### config.mk
export PLATFORM = ihp-sg13g2
export DESIGN_NAME = qkv_stream_out_flat
export DESIGN_NICKNAME = d
export VERILOG_FILES = /design/src/rtl/qkv_pkg.sv /design/src/rtl/qkv_stream_out_if.sv /design/src/rtl/qkv_pingpong_buf.sv /design/src/rtl/qkv_stream_out.sv /design/src/flat_wrapper.sv
export SDC_FILE = /design/constraint.sdc
export NUM_CORES = 1
export LEC_CHECK = 0
export BUFFER_PORTS_ARGS = -buffer_cell sg13g2_buf_2
export CORE_MARGIN = 20
export CORE_UTILIZATION = 47
export DETAILED_ROUTE_END_ITERATION = 7
export PLACE_DENSITY = 0.67
export SETUP_SLACK_MARGIN = 0.15
export SYNTH_ARGS = -nofsm -noshare
export SYNTH_HDL_FRONTEND = slang
export SYNTH_SLANG_ARGS = --single-unit
### constraint.sdc
create_clock -name clk -period 1.3 [get_ports clk]
set_clock_uncertainty 0.05 [all_clocks]
set_input_delay 0.13 -clock clk [delete_from_list [all_inputs] [get_ports clk]]
set_output_delay 0.13 -clock clk [all_outputs]
set_load 0.02 [all_outputs]
### src/rtl/qkv_pkg.sv
// qkv_pkg: definitions shared by the Q/K/V output serializer.
//   SEL_Q/SEL_K/SEL_V : encodings driven on out_sel.
//   qkv_beats()       : number of beats in one Q/K/V vector set.
package qkv_pkg;

    localparam logic [1:0] SEL_Q = 2'd0;
    localparam logic [1:0] SEL_K = 2'd1;
    localparam logic [1:0] SEL_V = 2'd2;

    function automatic int qkv_beats(input int pe_num);
        return 3 * pe_num;
    endfunction

endpackage

### src/rtl/qkv_stream_out_if.sv
// qkv_stream_out_if: capture side and streaming side of the Q/K/V serializer.
//   in_valid, in_q/in_k/in_v, in_ready : parallel capture (single-cycle pulse)
//   overflow, clear_ovf                : sticky drop flag and its clear
//   out_valid/out_ready                : streaming handshake
//   out_data, out_sel, out_idx,
//   out_last                           : current beat payload and position
// master = producer/consumer environment, slave = the serializer.
interface qkv_stream_out_if #(
    parameter int PE_NUM = 12,
    parameter int DW     = 4
);
    localparam int IW = $clog2(PE_NUM);

    logic                   in_valid;
    logic signed [2*DW-1:0] in_q [0:PE_NUM-1];
    logic signed [2*DW-1:0] in_k [0:PE_NUM-1];
    logic signed [2*DW-1:0] in_v [0:PE_NUM-1];
    logic                   in_ready;
    logic                   overflow;
    logic                   clear_ovf;
    logic                   out_valid;
    logic                   out_ready;
    logic signed [2*DW-1:0] out_data;
    logic [1:0]             out_sel;
    logic [IW-1:0]          out_idx;
    logic                   out_last;

    modport master (
        output in_valid, in_q, in_k, in_v, clear_ovf, out_ready,
        input  in_ready, overflow, out_valid, out_data, out_sel, out_idx, out_last
    );

    modport slave (
        input  in_valid, in_q, in_k, in_v, clear_ovf, out_ready,
        output in_ready, overflow, out_valid, out_data, out_sel, out_idx, out_last
    );

endinterface

### src/rtl/qkv_pingpong_buf.sv
// qkv_pingpong_buf: two storage entries, each holding one Q/K/V vector set.
//   clk, rst_n          : clock, async active-low reset (clears contents)
//   wr_en, wr_buf       : write all 3*PE_NUM elements into entry wr_buf
//   wr_q, wr_k, wr_v    : element vectors to write
//   rd_buf, rd_sel,
//   rd_idx, rd_data     : combinational read of one element
module qkv_pingpong_buf
    import qkv_pkg::*;
#(
    parameter int PE_NUM = 12,
    parameter int DW     = 4,
    localparam int IW    = $clog2(PE_NUM)
) (
    input  logic                   clk,
    input  logic                   rst_n,
    input  logic                   wr_en,
    input  logic                   wr_buf,
    input  logic signed [2*DW-1:0] wr_q [0:PE_NUM-1],
    input  logic signed [2*DW-1:0] wr_k [0:PE_NUM-1],
    input  logic signed [2*DW-1:0] wr_v [0:PE_NUM-1],
    input  logic                   rd_buf,
    input  logic [1:0]             rd_sel,
    input  logic [IW-1:0]          rd_idx,
    output logic signed [2*DW-1:0] rd_data
);
    typedef logic signed [2*DW-1:0] elem_t;

    // [entry][Q/K/V][head]
    elem_t mem_q [2][3][PE_NUM];
    elem_t mem_d [2][3][PE_NUM];

    // NOTE: start from the held value so every path assigns mem_d; a missing
    // default in always_comb would infer a latch.
    always_comb begin
        mem_d = mem_q;
        if (wr_en) begin
            for (int p = 0; p < PE_NUM; p++) begin
                mem_d[wr_buf][SEL_Q][p] = wr_q[p];
                mem_d[wr_buf][SEL_K][p] = wr_k[p];
                mem_d[wr_buf][SEL_V][p] = wr_v[p];
            end
        end
    end

    // NOTE: storage is reset so a cleared entry never shows stale data; this
    // costs reset fan-out and would be dropped if the contents could stay X.
    always_ff @(posedge clk or negedge rst_n) begin
        if (!rst_n) begin
            for (int b = 0; b < 2; b++)
                for (int s = 0; s < 3; s++)
                    for (int p = 0; p < PE_NUM; p++)
                        mem_q[b][s][p] <= '0;
        end else begin
            mem_q <= mem_d;
        end
    end

    assign rd_data = mem_q[rd_buf][rd_sel][rd_idx];

endmodule

### src/rtl/qkv_stream_out.sv
// qkv_stream_out: captures a parallel Q/K/V vector set on an in_valid pulse
// into a ping-pong buffer and streams it one element per beat (Q, then K,
// then V, head 0 first). A pulse finding the write entry full is dropped and
// sets the sticky overflow flag.
//   clk, rst_n : clock, async active-low reset
//   bus        : capture + streaming signals (qkv_stream_out_if.slave)
module qkv_stream_out
    import qkv_pkg::*;
#(
    parameter int PE_NUM = 12,
    parameter int DW     = 4
) (
    input  logic                clk,
    input  logic                rst_n,
    qkv_stream_out_if.slave     bus
);
    localparam int BEATS = qkv_beats(PE_NUM);
    localparam int BW    = $clog2(BEATS);
    localparam int IW    = $clog2(PE_NUM);

    localparam logic [BW-1:0] LAST_BEAT = BW'(BEATS - 1);
    localparam logic [BW-1:0] K_START   = BW'(PE_NUM);
    localparam logic [BW-1:0] V_START   = BW'(2 * PE_NUM);

    logic [1:0]    full_q, full_d;
    logic          wr_buf_q, wr_buf_d;
    logic          rd_buf_q, rd_buf_d;
    logic [BW-1:0] beat_q, beat_d;
    logic          overflow_q, overflow_d;

    logic                   in_ready, out_valid;
    logic                   capture, drop, handshake, at_last;
    logic [1:0]             sel;
    logic [BW-1:0]          idx_wide;
    logic signed [2*DW-1:0] rd_data;

    // Handshake terms come only from registered state, so in_valid and
    // out_ready never reach the status outputs combinationally.
    assign in_ready  = !full_q[wr_buf_q];
    assign out_valid = full_q[rd_buf_q];
    assign capture   = bus.in_valid && in_ready;
    assign drop      = bus.in_valid && !in_ready;
    assign handshake = out_valid && bus.out_ready;
    assign at_last   = (beat_q == LAST_BEAT);

    // beat -> (sel, idx) via range compare instead of a divider.
    always_comb begin
        sel      = SEL_Q;
        idx_wide = beat_q;
        if (beat_q >= V_START) begin
            sel      = SEL_V;
            idx_wide = beat_q - V_START;
        end else if (beat_q >= K_START) begin
            sel      = SEL_K;
            idx_wide = beat_q - K_START;
        end
    end

    always_comb begin
        full_d     = full_q;
        wr_buf_d   = wr_buf_q;
        rd_buf_d   = rd_buf_q;
        beat_d     = beat_q;
        overflow_d = overflow_q;

        if (handshake) begin
            if (at_last) begin
                beat_d           = '0;
                full_d[rd_buf_q] = 1'b0;
                rd_buf_d         = !rd_buf_q;
            end else begin
                beat_d = beat_q + 1'b1;
            end
        end

        // A capture needs its entry empty and a release needs its entry full,
        // so the two never target the same flag in one cycle.
        if (capture) begin
            full_d[wr_buf_q] = 1'b1;
            wr_buf_d         = !wr_buf_q;
        end

        // A drop wins over a simultaneous clear.
        if (drop)
            overflow_d = 1'b1;
        else if (bus.clear_ovf)
            overflow_d = 1'b0;
    end

    // NOTE: state registers use non-blocking assignments so every flop samples
    // the pre-edge values regardless of statement order.
    always_ff @(posedge clk or negedge rst_n) begin
        if (!rst_n) begin
            full_q     <= '0;
            wr_buf_q   <= 1'b0;
            rd_buf_q   <= 1'b0;
            beat_q     <= '0;
            overflow_q <= 1'b0;
        end else begin
            full_q     <= full_d;
            wr_buf_q   <= wr_buf_d;
            rd_buf_q   <= rd_buf_d;
            beat_q     <= beat_d;
            overflow_q <= overflow_d;
        end
    end

    qkv_pingpong_buf #(
        .PE_NUM (PE_NUM),
        .DW     (DW)
    ) u_buf (
        .clk     (clk),
        .rst_n   (rst_n),
        .wr_en   (capture),
        .wr_buf  (wr_buf_q),
        .wr_q    (bus.in_q),
        .wr_k    (bus.in_k),
        .wr_v    (bus.in_v),
        .rd_buf  (rd_buf_q),
        .rd_sel  (sel),
        .rd_idx  (IW'(idx_wide)),
        .rd_data (rd_data)
    );

    // Payload is forced to zero whenever no beat is offered.
    assign bus.in_ready  = in_ready;
    assign bus.overflow  = overflow_q;
    assign bus.out_valid = out_valid;
    assign bus.out_data  = out_valid ? rd_data : '0;
    assign bus.out_sel   = out_valid ? sel : 2'd0;
    assign bus.out_idx   = out_valid ? IW'(idx_wide) : '0;
    assign bus.out_last  = out_valid && at_last;

endmodule

### src/flat_wrapper.sv
// flat-port wrapper written by rule: the top's interface ports become plain ports
module qkv_stream_out_flat import qkv_pkg::*;
#(
    parameter int PE_NUM = 12,
    parameter int DW     = 4
)
  (clk, rst_n, bus_in_valid, bus_in_q, bus_in_k, bus_in_v, bus_clear_ovf, bus_out_ready, bus_in_ready, bus_overflow, bus_out_valid, bus_out_data, bus_out_sel, bus_out_idx, bus_out_last);
  qkv_stream_out_if #(.PE_NUM(PE_NUM), .DW(DW)) bus_i ();
  input  logic clk;
  input  logic rst_n;
  input wire logic [$bits(bus_i.in_valid)-1:0] bus_in_valid;
  input wire logic [$bits(bus_i.in_q)-1:0] bus_in_q;
  input wire logic [$bits(bus_i.in_k)-1:0] bus_in_k;
  input wire logic [$bits(bus_i.in_v)-1:0] bus_in_v;
  input wire logic [$bits(bus_i.clear_ovf)-1:0] bus_clear_ovf;
  input wire logic [$bits(bus_i.out_ready)-1:0] bus_out_ready;
  output wire logic [$bits(bus_i.in_ready)-1:0] bus_in_ready;
  output wire logic [$bits(bus_i.overflow)-1:0] bus_overflow;
  output wire logic [$bits(bus_i.out_valid)-1:0] bus_out_valid;
  output wire logic [$bits(bus_i.out_data)-1:0] bus_out_data;
  output wire logic [$bits(bus_i.out_sel)-1:0] bus_out_sel;
  output wire logic [$bits(bus_i.out_idx)-1:0] bus_out_idx;
  output wire logic [$bits(bus_i.out_last)-1:0] bus_out_last;
  assign bus_i.in_valid = bus_in_valid;
  assign bus_i.in_q = {>>{bus_in_q}};
  assign bus_i.in_k = {>>{bus_in_k}};
  assign bus_i.in_v = {>>{bus_in_v}};
  assign bus_i.clear_ovf = bus_clear_ovf;
  assign bus_i.out_ready = bus_out_ready;
  assign bus_in_ready = bus_i.in_ready;
  assign bus_overflow = bus_i.overflow;
  assign bus_out_valid = bus_i.out_valid;
  assign bus_out_data = bus_i.out_data;
  assign bus_out_sel = bus_i.out_sel;
  assign bus_out_idx = bus_i.out_idx;
  assign bus_out_last = bus_i.out_last;
  qkv_stream_out #(.PE_NUM(PE_NUM), .DW(DW)) u_core (.clk(clk), .rst_n(rst_n), .bus(bus_i));
endmodule
== After elaboration in Yosys (flattened, before gate mapping) ==
Index checks and enable logic that the tools add are counted.
Cells by class
  add/subtract/negate cells: 3
  mux-type cells: 138
  reduce and logical (&&, ||, !) cells: 12
  bitwise logic cells: 7
  equality and inequality tests: 1
  $lt $le $gt $ge: 11
Operators by type and width (number)
  $bwmux W576: 36
  $demux W288 S1: 36
  $mux W288: 4
  $mux W96: 3
  $mux W280: 1
  $mux W272: 1
  $mux W264: 1
  $mux W256: 1
  $mux W248: 1
  $mux W240: 1
  $mux W232: 1
  $mux W224: 1
  $mux W216: 1
  $mux W208: 1
  $mux W200: 1
  $bmux W96 S2: 1
  $mux W192: 1
  $mux W184: 1
  $mux W176: 1
  $mux W168: 1
  $mux W160: 1
  $mux W152: 1
  $mux W144: 1
  $mux W136: 1
  other kinds (42): 73
Storage, ports and cells
  input bits: 293
  logic and storage cells: 249
  flip-flop bits (word level): 587

== Depth between registers and ports, before layout ==
Gate-level depths: netlist of the first run.
  depth in word-level cells: 41
  gate-level depth with buffers: 12
  gate-level depth less buffers: 8

== Modules after synthesis ==
A second synthesis of the first run with hierarchy kept.
Unflattened totals
  cells, all modules: 1737
  area, all modules: 49686.3 um^2
Modules (own cells, without submodules)
  qkv_pingpong_buf: cells an instance 1650, area each 48410.8 um^2, instances 1, sequential area each 28217.5 um^2
  qkv_stream_out: cells an instance 87, area each 1275.5 um^2, instances 1, sequential area each 538.9 um^2

== Worst setup path after synthesis of the first run ==
Ideal clock, no wire load.
  kind: reg2out
  start: register u_core.beat_q[4]
  end: output port bus_out_data[3]
  stages on the path, launching flop included: 12
  setup slack: -0.192 ns
  path buffers: 4
  required time: 1.120 ns
  arrival time: 1.312 ns
  cell sequence: dfrbpq_1 buf_8 buf_16 a21o_1 buf_8 buf_16 o21ai_1 mux2_1 a21oi_1 or4_1 o21ai_1 nand3_1
Between the ends
  longest elaborated chain between the ends: 11
RTL lines
  start, declared: line qkv_stream_out.sv:28  | logic [BW-1:0] beat_q, beat_d;
  start signal, assigned: line qkv_stream_out.sv:103  | beat_q <= beat_d;
  $ge A6 B4 Y1: line qkv_stream_out.sv:53  | end else if (beat_q >= K_START) begin
  $mux W1: line qkv_stream_out.sv:53
  $mux W2: line qkv_stream_out.sv:50  | if (beat_q >= V_START) begin
  $not A2 Y3 (implied by the code): line qkv_pingpong_buf.sv:58  | assign rd_data = mem_q[rd_buf][rd_sel][rd_idx];
  $bmux W96 S2: line qkv_pingpong_buf.sv:58
  $mux W96 (implied by the code) (2 in a row): line qkv_pingpong_buf.sv:58
  $bmux W8 S4 *: line qkv_pingpong_buf.sv:58
  $mux W8 (implied by the code) * (2 in a row): line qkv_pingpong_buf.sv:58
  $mux W8 *: line qkv_stream_out.sv:129  | assign bus.out_data = out_valid ? rd_data : '0;
  end, declared: line flat_wrapper.sv:20  | output wire logic [$bits(bus_i.out_data)-1:0] bus_out_data;
Every way passes the cells marked *; elsewhere a longest branch is shown, timed or not. The select of a mux whose other input is x is not followed.

== Final worst setup path of the first run ==
  start: register u_core.beat_q[0]
  end: output port bus_out_data[6]
Same word-level chain as after synthesis.

==> results of run 1 <==
worst max path at each step:
stage          slack [ns]         endpoint  cells after the start             start
2_1_floorplan       -0.18  bus_out_data[3]                     11  u_core.beat_q[4]
3_3_place_gp        -0.76  bus_out_data[2]                     10   u_core.rd_buf_q
3_5_place_dp        -0.76  bus_out_data[2]                     10   u_core.rd_buf_q
4_1_cts             -0.96  bus_out_data[2]                     12  u_core.beat_q[2]
5_1_grt             -1.14  bus_out_data[2]                     13  u_core.beat_q[3]
6_report            -0.96  bus_out_data[6]                     10  u_core.beat_q[0]
sequential cells by signal, indices dropped and copies added, names as in the netlist:
signal and flops:
u_core.u_buf.mem_q 576, u_core.wr_buf_q 1, u_core.beat_q 6, u_core.rd_buf_q 1, u_core.bus.overflow 1, u_core.full_q 2
cell usage in the layout (no fill, tap or decap), drive strengths merged:
cell type    instances
inv                 29
a21oi               76
mux4                66
mux2               633
nand4               11
nor2b               19
or2                 19
and3                 1
or3                  4
a221oi              48
or4                  4
antennanp            3
nand2b              67
and2                17
xnor2                6
nand2               49
a21o                16
nand3               23
nor4                12
nand3b               5
dfrbpq             587
nor2                61
a22oi               15
buf               1244
dlygate4sd3        291
xor2                 1
and4                 1
nor3                42
o21ai              197
cells by family (layout without fill, tap and decap cells):
group / Yosys count / in the layout / share of synthesized area
xor gates and xnor gates: 7 / 7 / 0.00195
and+or+nand+nor: 335 / 335 / 0.0571
other: 0 / 3 / 0
buffers and inverters: 212 / 1564 / 0.0514
muxes: 699 / 699 / 0.269
AOI/OAI and AO/OA: 352 / 352 / 0.0682
DFF: 587 / 587 / 0.552
power by group through the flow:
| stage | Combinational (mW) | Clock (mW) | Sequential, mW |
|---|---|---|---|
| 3_5_place_dp | 27.0 | 0 | 40.1 |
| 3_3_place_gp | 26.5 | 0 | 39.8 |
| 6_report | 32.6 | 16.5 | 40.2 |
| 5_1_grt | 34.4 | 17.2 | 40.8 |
| 2_1_floorplan | 17.1 | 0 | 38.8 |
| 4_1_cts | 30.6 | 16.5 | 40.0 |
cell type report:
cell class	instances	area (sq um)	share of cell area
inverter	29	171	0.00229
timing repair buffer	1437	20000	0.269
clock buffer	98	4450	0.0598
antenna	3	16.3	0.000220
sequential	587	28800	0.387
multi-input combinational	1393	20900	0.282
metrics by stage:
step / util / setup slack [ns] / power (mW) / cell area (sq um)
after floorplan: - / -0.184 / 55.9 / 52100
after detailed placement: 0.549 / -0.759 / 67.1 / 59900
final: 0.681 / -0.961 / 89.3 / 74400
after global routing: 0.681 / -1.14 / 92.4 / 74400
after global placement: 0.549 / -0.757 / 66.3 / 59900
after CTS: 0.661 / -0.957 / 87.1 / 72200
metal layers:
metal   wire, um  vias up  global-route usage
Metal5       193        -            0.000344
Metal2     70300    11300               0.303
Metal1         -    11300                   -
Metal4      5990       14             0.00219
Metal3     61400      797               0.203
timing repair:
item                                    in CTS  in global routing
endpoints found under the setup margin     521                547
resized for setup                          323                147
setup buffers                               41                 57
pin swaps                                   56                 39
hold buffers                               291                  0
endpoints found under the hold margin      580                  0
==> results.json, run 1 <==
{
  "status": "finished, violations left",
  "violations": "fanout limit, setup timing",
  "rsz0062_at_grt": "true",
  "hold_class": "input port to asynchronous set/reset pin",
  "core_sq_mm": 0.109,
  "worstMarginPinSlew_ns": 0.301,
  "die_h_um": 373,
  "overflow": 0,
  "cts.sinks": 587,
  "gp_congestion": 0.552,
  "post-route-drc-count": 0,
  "relSlewSlack": 0.880,
  "combPwrFrac": 0.365,
  "hold_violations": 0,
  "dp_cells": 3057,
  "fin_cells": 3547,
  "p_int_mw": 65.9,
  "report.final.slew_viol_count": 0,
  "seqPwrFrac": 0.450,
  "regToRegEndpoint": "u_core.rd_buf_q",
  "worstSetupPathType": "flop to output port",
  "crit_required_ns": 1.12,
  "yosysUniqueCellTypes": 37,
  "critical_path.max_stage_delay_ns": 0.23,
  "ant_nets": 0,
  "yosysMostFrequentCell": "mux2_1",
  "netlist_top_cells_count": "mux2_1 (633), dfrbpq_1 (587), o21ai_1 (197)",
  "cp_max_fo": 7,
  "synth_top_area_share": 0.552,
  "routedWlPerCell_um": 38.9,
  "drtPass1Iterations": 5,
  "switching_share": 0.262,
  "layout_setup_ws_ns": -0.961,
  "clockPowerShare": 0.185,
  "clk_latency_ns": 0.35,
  "cp_num_buf_inv": 3,
  "setup_viol": 23,
  "min_period_ns": 2.26,
  "syn_avg_cell_area_sq_um": 23.7,
  "syn2layout_area_growth_pct": 42.9,
  "numCtsBuffers": 91,
  "post-route-period-util": 1.74,
  "die_w_um": 373,
  "ys_ff_latch": 587,
  "end_kind": "output port",
  "grt_pass1_vias": 24300,
  "clock_path_buffers": 3,
  "grt_max_degree": 17,
  "max_freq_mhz": 442,
  "drtIter0Drc": 1462,
  "clockRootBuffer": "buf_16",
  "ff2ff_path_depth": 10,
  "finalNetCount": 3832,
  "p_switching_mw": 23.4,
  "dp_hpwl_um": 103000,
  "syn_area_sq_mm": 0.0521,
  "wl_um": 138000,
  "worstPathCellList": "buf_2 -> nand3b_1 -> buf_1 -> a21oi_1 -> o21ai_1 -> nand3_1 -> or3_1 -> o21ai_1 -> nand3_1 -> buf_2",
  "start_kind": "flop",
  "grt_pass1_wl_um": 197000,
  "drive_gt1_frac": 0.246,
  "via_count": 23400,
  "crit_arrival_ns": 2.08,
  "r2r_setup_slack_ns": -0.22,
  "grt_antenna_before_repair": 3,
  "track_usage": 0.125,
  "yosys-top-cells-area": "dfrbpq_1 (55%), mux2_1 (22%), mux4_1 (4.8%)",
  "yosys_warnings": 1,
  "max-vdd-ir-drop_v": 0.0211,
  "critPathSlowestCell": "nand3_1",
  "initial_utilization": 0.477,
  "cts_tree": "done",
  "portBuffers": 310,
  "yosysTopAreaCell": "dfrbpq_1",
  "dieArea_sq_mm": 0.139,
  "tns_ns": -10.26,
  "rows": 87,
  "synth_nets": 2485,
  "ys.flop_type": "dfrbpq_1",
  "cap_viol_max_count": 0,
  "r2r-start": "u_core.rd_buf_q",
  "io_pins": 311,
  "leakage_nw": 3030,
  "clk_pin_slew_ns": 0.03,
  "viasPerCell": 6.61,
  "powerDensity_mw_per_mm2": 1200,
  "synthCells": 2192,
  "path_delay_family": "simple AND/OR/NAND/NOR gates",
  "nWellTaps": 0,
  "yosysSeqAreaShare": 0.552,
  "hold_ws_ns": 0.215,
  "cts_max_level": 4,
  "drv_fanout": 1,
  "fillers": 4407
}
No activity file was read; power rests on OpenSTA's default activity.
==> inputs of run 2 (changes only) <==
--- a/config.mk
+++ b/config.mk
@@ -5,7 +5,7 @@
 export SDC_FILE = /design/constraint.sdc
 export NUM_CORES = 1
 export LEC_CHECK = 0
-export BUFFER_PORTS_ARGS = -buffer_cell sg13g2_buf_2
+export BUFFER_PORTS_ARGS = -buffer_cell sg13g2_buf_1
 export CORE_MARGIN = 20
 export CORE_UTILIZATION = 47
 export DETAILED_ROUTE_END_ITERATION = 7
==> results.json, run 2 (synthesis gave the netlist of run 1 again) <==
{
  "clockRootBuffer": "buf_16",
  "clk_pin_slew_ns": 0.03,
  "cts.sinks": 587,
  "crit_arrival_ns": 2.08,
  "critPathSlowestCell": "dfrbpq_2",
  "powerDensity_mw_per_mm2": 1210,
  "fillers": 4371,
  "use_metal2": 0.306,
  "core_sq_mm": 0.109,
  "violations": "fanout limit, setup timing",
  "setup_viol": 23,
  "numCtsBuffers": 91,
  "post-route-drc-count": 0,
  "drtIter0Drc": 1298,
  "whs_path_depth": 2,
  "metal2_length_um": 71400,
  "portBuffers": 310,
  "worstMarginPinSlew_ns": 0.341,
  "cts_tree": "done",
  "end_kind": "output port",
  "overflow": 0,
  "via_count": 23600,
  "mostFrequentLayoutCell": "buf_1",
  "final_area_sq_mm": 0.0744,
  "post-route-period-util": 1.74,
  "metal4_usage": 0.00690,
  "cap_viol_max_count": 0,
  "finalNetCount": 3840,
  "die_w_um": 373,
  "metal3_wirelength_um": 62000,
  "grt_max_degree": 17,
  "io_pins": 311,
  "clock_path_buffers": 3,
  "crit_required_ns": 1.12,
  "path_delay_family": "buffers and inverters",
  "regToRegEndpoint": "u_core.full_q[0]",
  "report.final.slew_viol_count": 0,
  "largest_reg_flops": 576,
  "path_depth": 11,
  "cp_common_cell": "o21ai_1",
  "hp-start": "bus_in_q[37]",
  "track_usage": 0.127,
  "r2r_setup_slack_ns": -0.26,
  "min_period_ns": 2.26,
  "cp_max_fo": 7,
  "busiest_layer": "Metal2",
  "worstSetupPathType": "flop to output port",
  "grt_pass1_wl_um": 200000,
  "viasPerCell": 6.64,
  "hold_class": "input port to flop",
  "tns_ns": -10.65,
  "r2r-start": "u_core.beat_q[4]",
  "max-vdd-ir-drop_v": 0.0309,
  "worstPathCellList": "buf_8 -> buf_1 -> inv_1 -> buf_4 -> nor4_1 -> nor4_1 -> o21ai_1 -> nand4_1 -> o21ai_1 -> o21ai_1 -> buf_2",
  "ant_nets": 0,
  "leakage_nw": 3040,
  "grt_pass1_vias": 24800,
  "rsz0062_at_grt": "true",
  "wl_metal4_um": 6050,
  "dieArea_sq_mm": 0.139,
  "wl_um": 140000,
  "grt_antenna_before_repair": 0,
  "max_freq_mhz": 443,
  "hold_violations": 0,
  "crit_start": "u_core.beat_q[4]",
  "start_kind": "flop",
  "die_h_um": 373,
  "use_metal3": 0.205,
  "dp_hpwl_um": 103000,
  "drtPass1Iterations": 5,
  "critical_path.max_stage_delay_ns": 0.22,
  "routedWlPerCell_um": 39.4,
  "ff2ff_path_depth": 12,
  "clk_latency_ns": 0.34,
  "nWellTaps": 0,
  "status": "finished, violations left",
  "placed_area_sq_mm": 0.0597,
  "initial_utilization": 0.477,
  "cp_num_buf_inv": 5,
  "drive_gt1_frac": 0.170,
  "layout_setup_ws_ns": -0.958,
  "top_regs": "u_core.u_buf.mem_q x576, u_core.beat_q x6, u_core.full_q x2",
  "final_cell_mix": "buf_1 (740), mux2_1 (632), dfrbpq_1 (580)",
  "regMostFlops": "u_core.u_buf.mem_q",
  "syn2layout_area_growth_pct": 42.9,
  "relSlewSlack": 0.864,
  "drv_fanout": 1,
  "cts_max_level": 4,
  "gp_congestion": 0.549,
  "rows": 87,
  "insertedDiodeCount": 0,
  "setup.worst_path.end": "bus_out_data[1]"
}
==> run 2: changes by cell type in the layout (fill, tap and decap cells not counted), sizes merged <==
| cell | before | now |
|---|---|---|
| antennanp | 3 | 0 |
| dlygate4sd3 | 291 | 290 |
| buf | 1244 | 1253 |
==> run 2: final cells by class <==
cell class	instances	area, sq um	area share
clock buffers	98	4450	0.0597
repair buffers	1445	20000	0.269
multi-input cells	1393	21000	0.282
inverters	29	189	0.00254
flip-flops and latches	587	28800	0.387
==> run 2: worst reg2reg max path, stage delays in order, from the launching register on <==
cell and delay [ns]:
dfrbpq_2 0.21, buf_8 0.10, buf_2 0.10, buf_8 0.09
nor2_2 0.08, buf_1 0.09, buf_1 0.10, nand2_2 0.08
buf_1 0.09, nor3_2 0.15, buf_8 0.13, nand2_2 0.05
a21o_1 0.11
==> run 2: timing repair <==
action,in CTS,in global routing
setup buffers,55,24
gates resized for setup,350,162
endpoints found under the setup margin,554,551
hold endpoints to repair,573,0
hold buffers,290,0
pin swaps,42,66
==> run 2: per-stage QoR <==
stage	util	hold WS, ns	instances	total power [mW]	setup slack, ns
6_report	0.681	0.0513	3552	90.0	-0.958
5_1_grt	0.681	0.00346	3552	93.0	-1.14
4_1_cts	0.668	0.00168	3528	87.2	-0.982
3_5_place_dp	0.546	0.250	3085	67.2	-0.786
3_3_place_gp	0.546	0.247	3076	66.4	-0.714
2_1_floorplan	-	0.176	2192	55.9	-0.184
==> run 2: how the worst min path moves through the flow <==
| stage | to | slack [ns] |
|---|---|---|
| global placement | u_core.u_buf.mem_q[484] | 0.25 |
| detailed placement | u_core.u_buf.mem_q[454] | 0.25 |
| finish | u_core.u_buf.mem_q[229] | 0.05 |
| floorplan | u_core.beat_q[0] | 0.18 |
| CTS | u_core.u_buf.mem_q[229] | 0.002 |
| global route | u_core.u_buf.mem_q[229] | 0.003 |
==> run 2: layer usage <==
metal / share of wire / vias up
Metal1: - / 11300
Metal2: 0.51 / 11500
Metal3: 0.44 / 793
Metal4: 0.043 / 20
Metal5: 0.0025 / -
==> run 2: report_power, final <==
group / switching, mW / internal, mW
registers: 3.54 / 36.6
logic: 14.5 / 18.8
clock network: 5.57 / 10.9
==> inputs of run 3 (changes only) <==
--- a/config.mk
+++ b/config.mk
@@ -6,10 +6,12 @@
 export NUM_CORES = 1
 export LEC_CHECK = 0
 export BUFFER_PORTS_ARGS = -buffer_cell sg13g2_buf_1
+export CELL_PAD_IN_SITES_DETAIL_PLACEMENT = 0
+export CELL_PAD_IN_SITES_GLOBAL_PLACEMENT = 1
 export CORE_MARGIN = 20
-export CORE_UTILIZATION = 47
+export CORE_UTILIZATION = 45
 export DETAILED_ROUTE_END_ITERATION = 7
-export PLACE_DENSITY = 0.67
+export PLACE_DENSITY = 0.75
 export SETUP_SLACK_MARGIN = 0.15
 export SYNTH_ARGS = -nofsm -noshare
 export SYNTH_HDL_FRONTEND = slang
==> results.json, run 3 (synthesis gave the netlist of run 1 again) <==
{
  "status": "finished, violations left",
  "violations": "fanout limit, setup timing",
  "layout_setup_ws_ns": -0.977,
  "clock_path_buffers": 3,
  "max-vdd-ir-drop_v": 0.0754,
  "drtIter0Drc": 1543,
  "leakage_nw": 3270,
  "die_w_um": 380,
  "clockRootBuffer": "buf_16",
  "max_freq_mhz": 439,
  "track_usage": 0.119,
  "p_int_mw": 66.6,
  "cts.sinks": 587,
  "syn2layout_area_growth_pct": 47.2,
  "die_h_um": 380,
  "routedWlPerCell_um": 39.0,
  "drive_gt1_frac": 0.174,
  "hold_violations": 0,
  "regMostFlops": "u_core.u_buf.mem_q",
  "p_switching_mw": 23.7,
  "drv_fanout": 1,
  "end_kind": "output port",
  "cap_viol_max_count": 0,
  "nWellTaps": 0,
  "powerDensity_mw_per_mm2": 1180,
  "tns_ns": -12.96,
  "initial_utilization": 0.455,
  "report.final.slew_viol_count": 0,
  "rsz0062_at_grt": "true",
  "min_period_ns": 2.28,
  "path_depth": 12,
  "worstSetupPathType": "flop to output port",
  "setup_viol": 24,
  "critPathSlowestCell": "nand4_1",
  "finalNetCount": 3918,
  "r2r-start": "u_core.rd_buf_q",
  "io_pins": 311,
  "relSlewSlack": 0.834,
  "overflow": 0,
  "post-route-period-util": 1.75,
  "cts_tree": "done",
  "clk_pin_slew_ns": 0.03,
  "clk_latency_ns": 0.34,
  "grt_antenna_before_repair": 5,
  "grt_pass1_wl_um": 195000,
  "crit_arrival_ns": 2.10,
  "numCtsBuffers": 91,
  "cts_max_level": 4,
  "portBuffers": 310,
  "path_delay_family": "buffers and inverters",
  "post-route-drc-count": 0,
  "grt_max_degree": 17,
  "seqPwrFrac": 0.446,
  "dp_hpwl_um": 104000,
  "largest_reg_flops": 576,
  "wl_metal4_um": 5160,
  "metal2_length_um": 74300,
  "hold_ws_ns": 0.107,
  "worstPathCellList": "buf_8 -> buf_16 -> buf_16 -> buf_16 -> buf_16 -> o21ai_1 -> nand2_1 -> a221oi_1 -> nand4_1 -> nand4_1 -> o21ai_1 -> buf_2",
  "top_regs": "u_core.u_buf.mem_q x576, u_core.beat_q x6, u_core.full_q x2",
  "combPwrFrac": 0.371,
  "dieArea_sq_mm": 0.144,
  "grt_pass1_vias": 24600,
  "r2r_setup_slack_ns": -0.27,
  "via_count": 23600,
  "switching_share": 0.262,
  "total_power_mw": 90.3,
  "metal3_wirelength_um": 61500,
  "ff2ff_path_depth": 14,
  "setup.worst_path.end": "bus_out_data[2]",
  "cp_common_cell": "buf_16",
  "mostFrequentLayoutCell": "buf_1",
  "cp_num_buf_inv": 6,
  "ant_nets": 0,
  "hold_class": "input port to asynchronous set/reset pin",
  "fin_util": 0.670,
  "crit_start": "u_core.rd_buf_q",
  "clockPowerShare": 0.183,
  "insertedDiodeCount": 0,
  "critical_path.max_stage_delay_ns": 0.31,
  "final_cell_mix": "buf_1 (782), mux2_1 (631), dfrbpq_1 (579)",
  "pre_cts_slack_ns": -0.801,
  "crit_required_ns": 1.12,
  "fillers": 4660,
  "rows": 89,
  "worstMarginPinSlew_ns": 0.417,
  "viasPerCell": 6.51,
  "gp_congestion": 0.545,
  "regToRegEndpoint": "u_core.full_q[0]",
  "start_kind": "flop",
  "wl_um": 142000,
  "core_sq_mm": 0.114,
  "cp_max_fo": 6,
  "drtPass1Iterations": 5
}
[run 3: cell types whose count changed in the layout (fill, tap and decap cells not counted), moves of 2 or more]
cell,change
a21o_1,-2
a21o_2,+2
a21oi_1,+2
a21oi_2,-2
buf_1,+42
buf_16,+45
buf_2,-10
inv_8,-2
nor2_1,+5
nor2_2,-5
nor3_1,+4
nor3_2,-4
[run 3: layout make-up]
| cell class | count | area [sq um] | area share |
|---|---|---|---|
| inverters | 29 | 194 | 0.00253 |
| flip-flops and latches | 587 | 28800 | 0.375 |
| clock buffers | 98 | 4450 | 0.0580 |
| multi-input cells | 1393 | 20900 | 0.273 |
| repair buffers | 1523 | 22300 | 0.291 |
[run 3: worst min-delay path by stage]
stage	from	to	depth (start not counted)
after floorplan	rst_n	u_core.beat_q[0]	0
after global placement	u_core.u_buf.mem_q[454]	u_core.u_buf.mem_q[454]	2
after detailed placement	u_core.u_buf.mem_q[454]	u_core.u_buf.mem_q[454]	2
after CTS	rst_n	u_core.u_buf.mem_q[1]	2
after global routing	rst_n	u_core.u_buf.mem_q[1]	2
final	rst_n	u_core.u_buf.mem_q[1]	2
[run 3: repair_timing]
action	in CTS	in global routing
setup endpoints to repair	499	515
setup buffers	54	90
hold buffers	291	0
resized for setup	288	300
endpoints found under the hold margin	579	0
pin swaps	54	45
[run 3: power groups by stage]
stage	logic (mW)	clock network, mW	registers, mW
finish	33.5	16.6	40.3
CTS	30.8	16.6	40.0
global route	35.4	17.2	40.8
floorplan	17.1	0	38.8
global placement	27.1	0	39.8
detailed placement	27.6	0	40.1
[run 3: per-layer routing]
layer	vias up	GRT usage	part of all wire
Metal2	11400	0.288	0.52
Metal5	-	0.00118	0.0040
Metal4	22	0.00108	0.036
Metal1	11400	-	-
Metal3	721	0.194	0.43
[run 3: worst reg2reg max path: cells and delay by family (launching register included)]
family	cells	stage delay, ns
flip-flops	1	0.19
AO/OA/AOI/OAI	2	0.19
buffers and inverters	9	0.70
AND/OR/NAND/NOR	3	0.33
[run 3: metrics by stage]
step,instance area [sq um],instances
global route,76600,3630
finish,76600,3630
floorplan,52100,2192
global placement,60000,3089
detailed placement,60000,3097
CTS,72200,3540
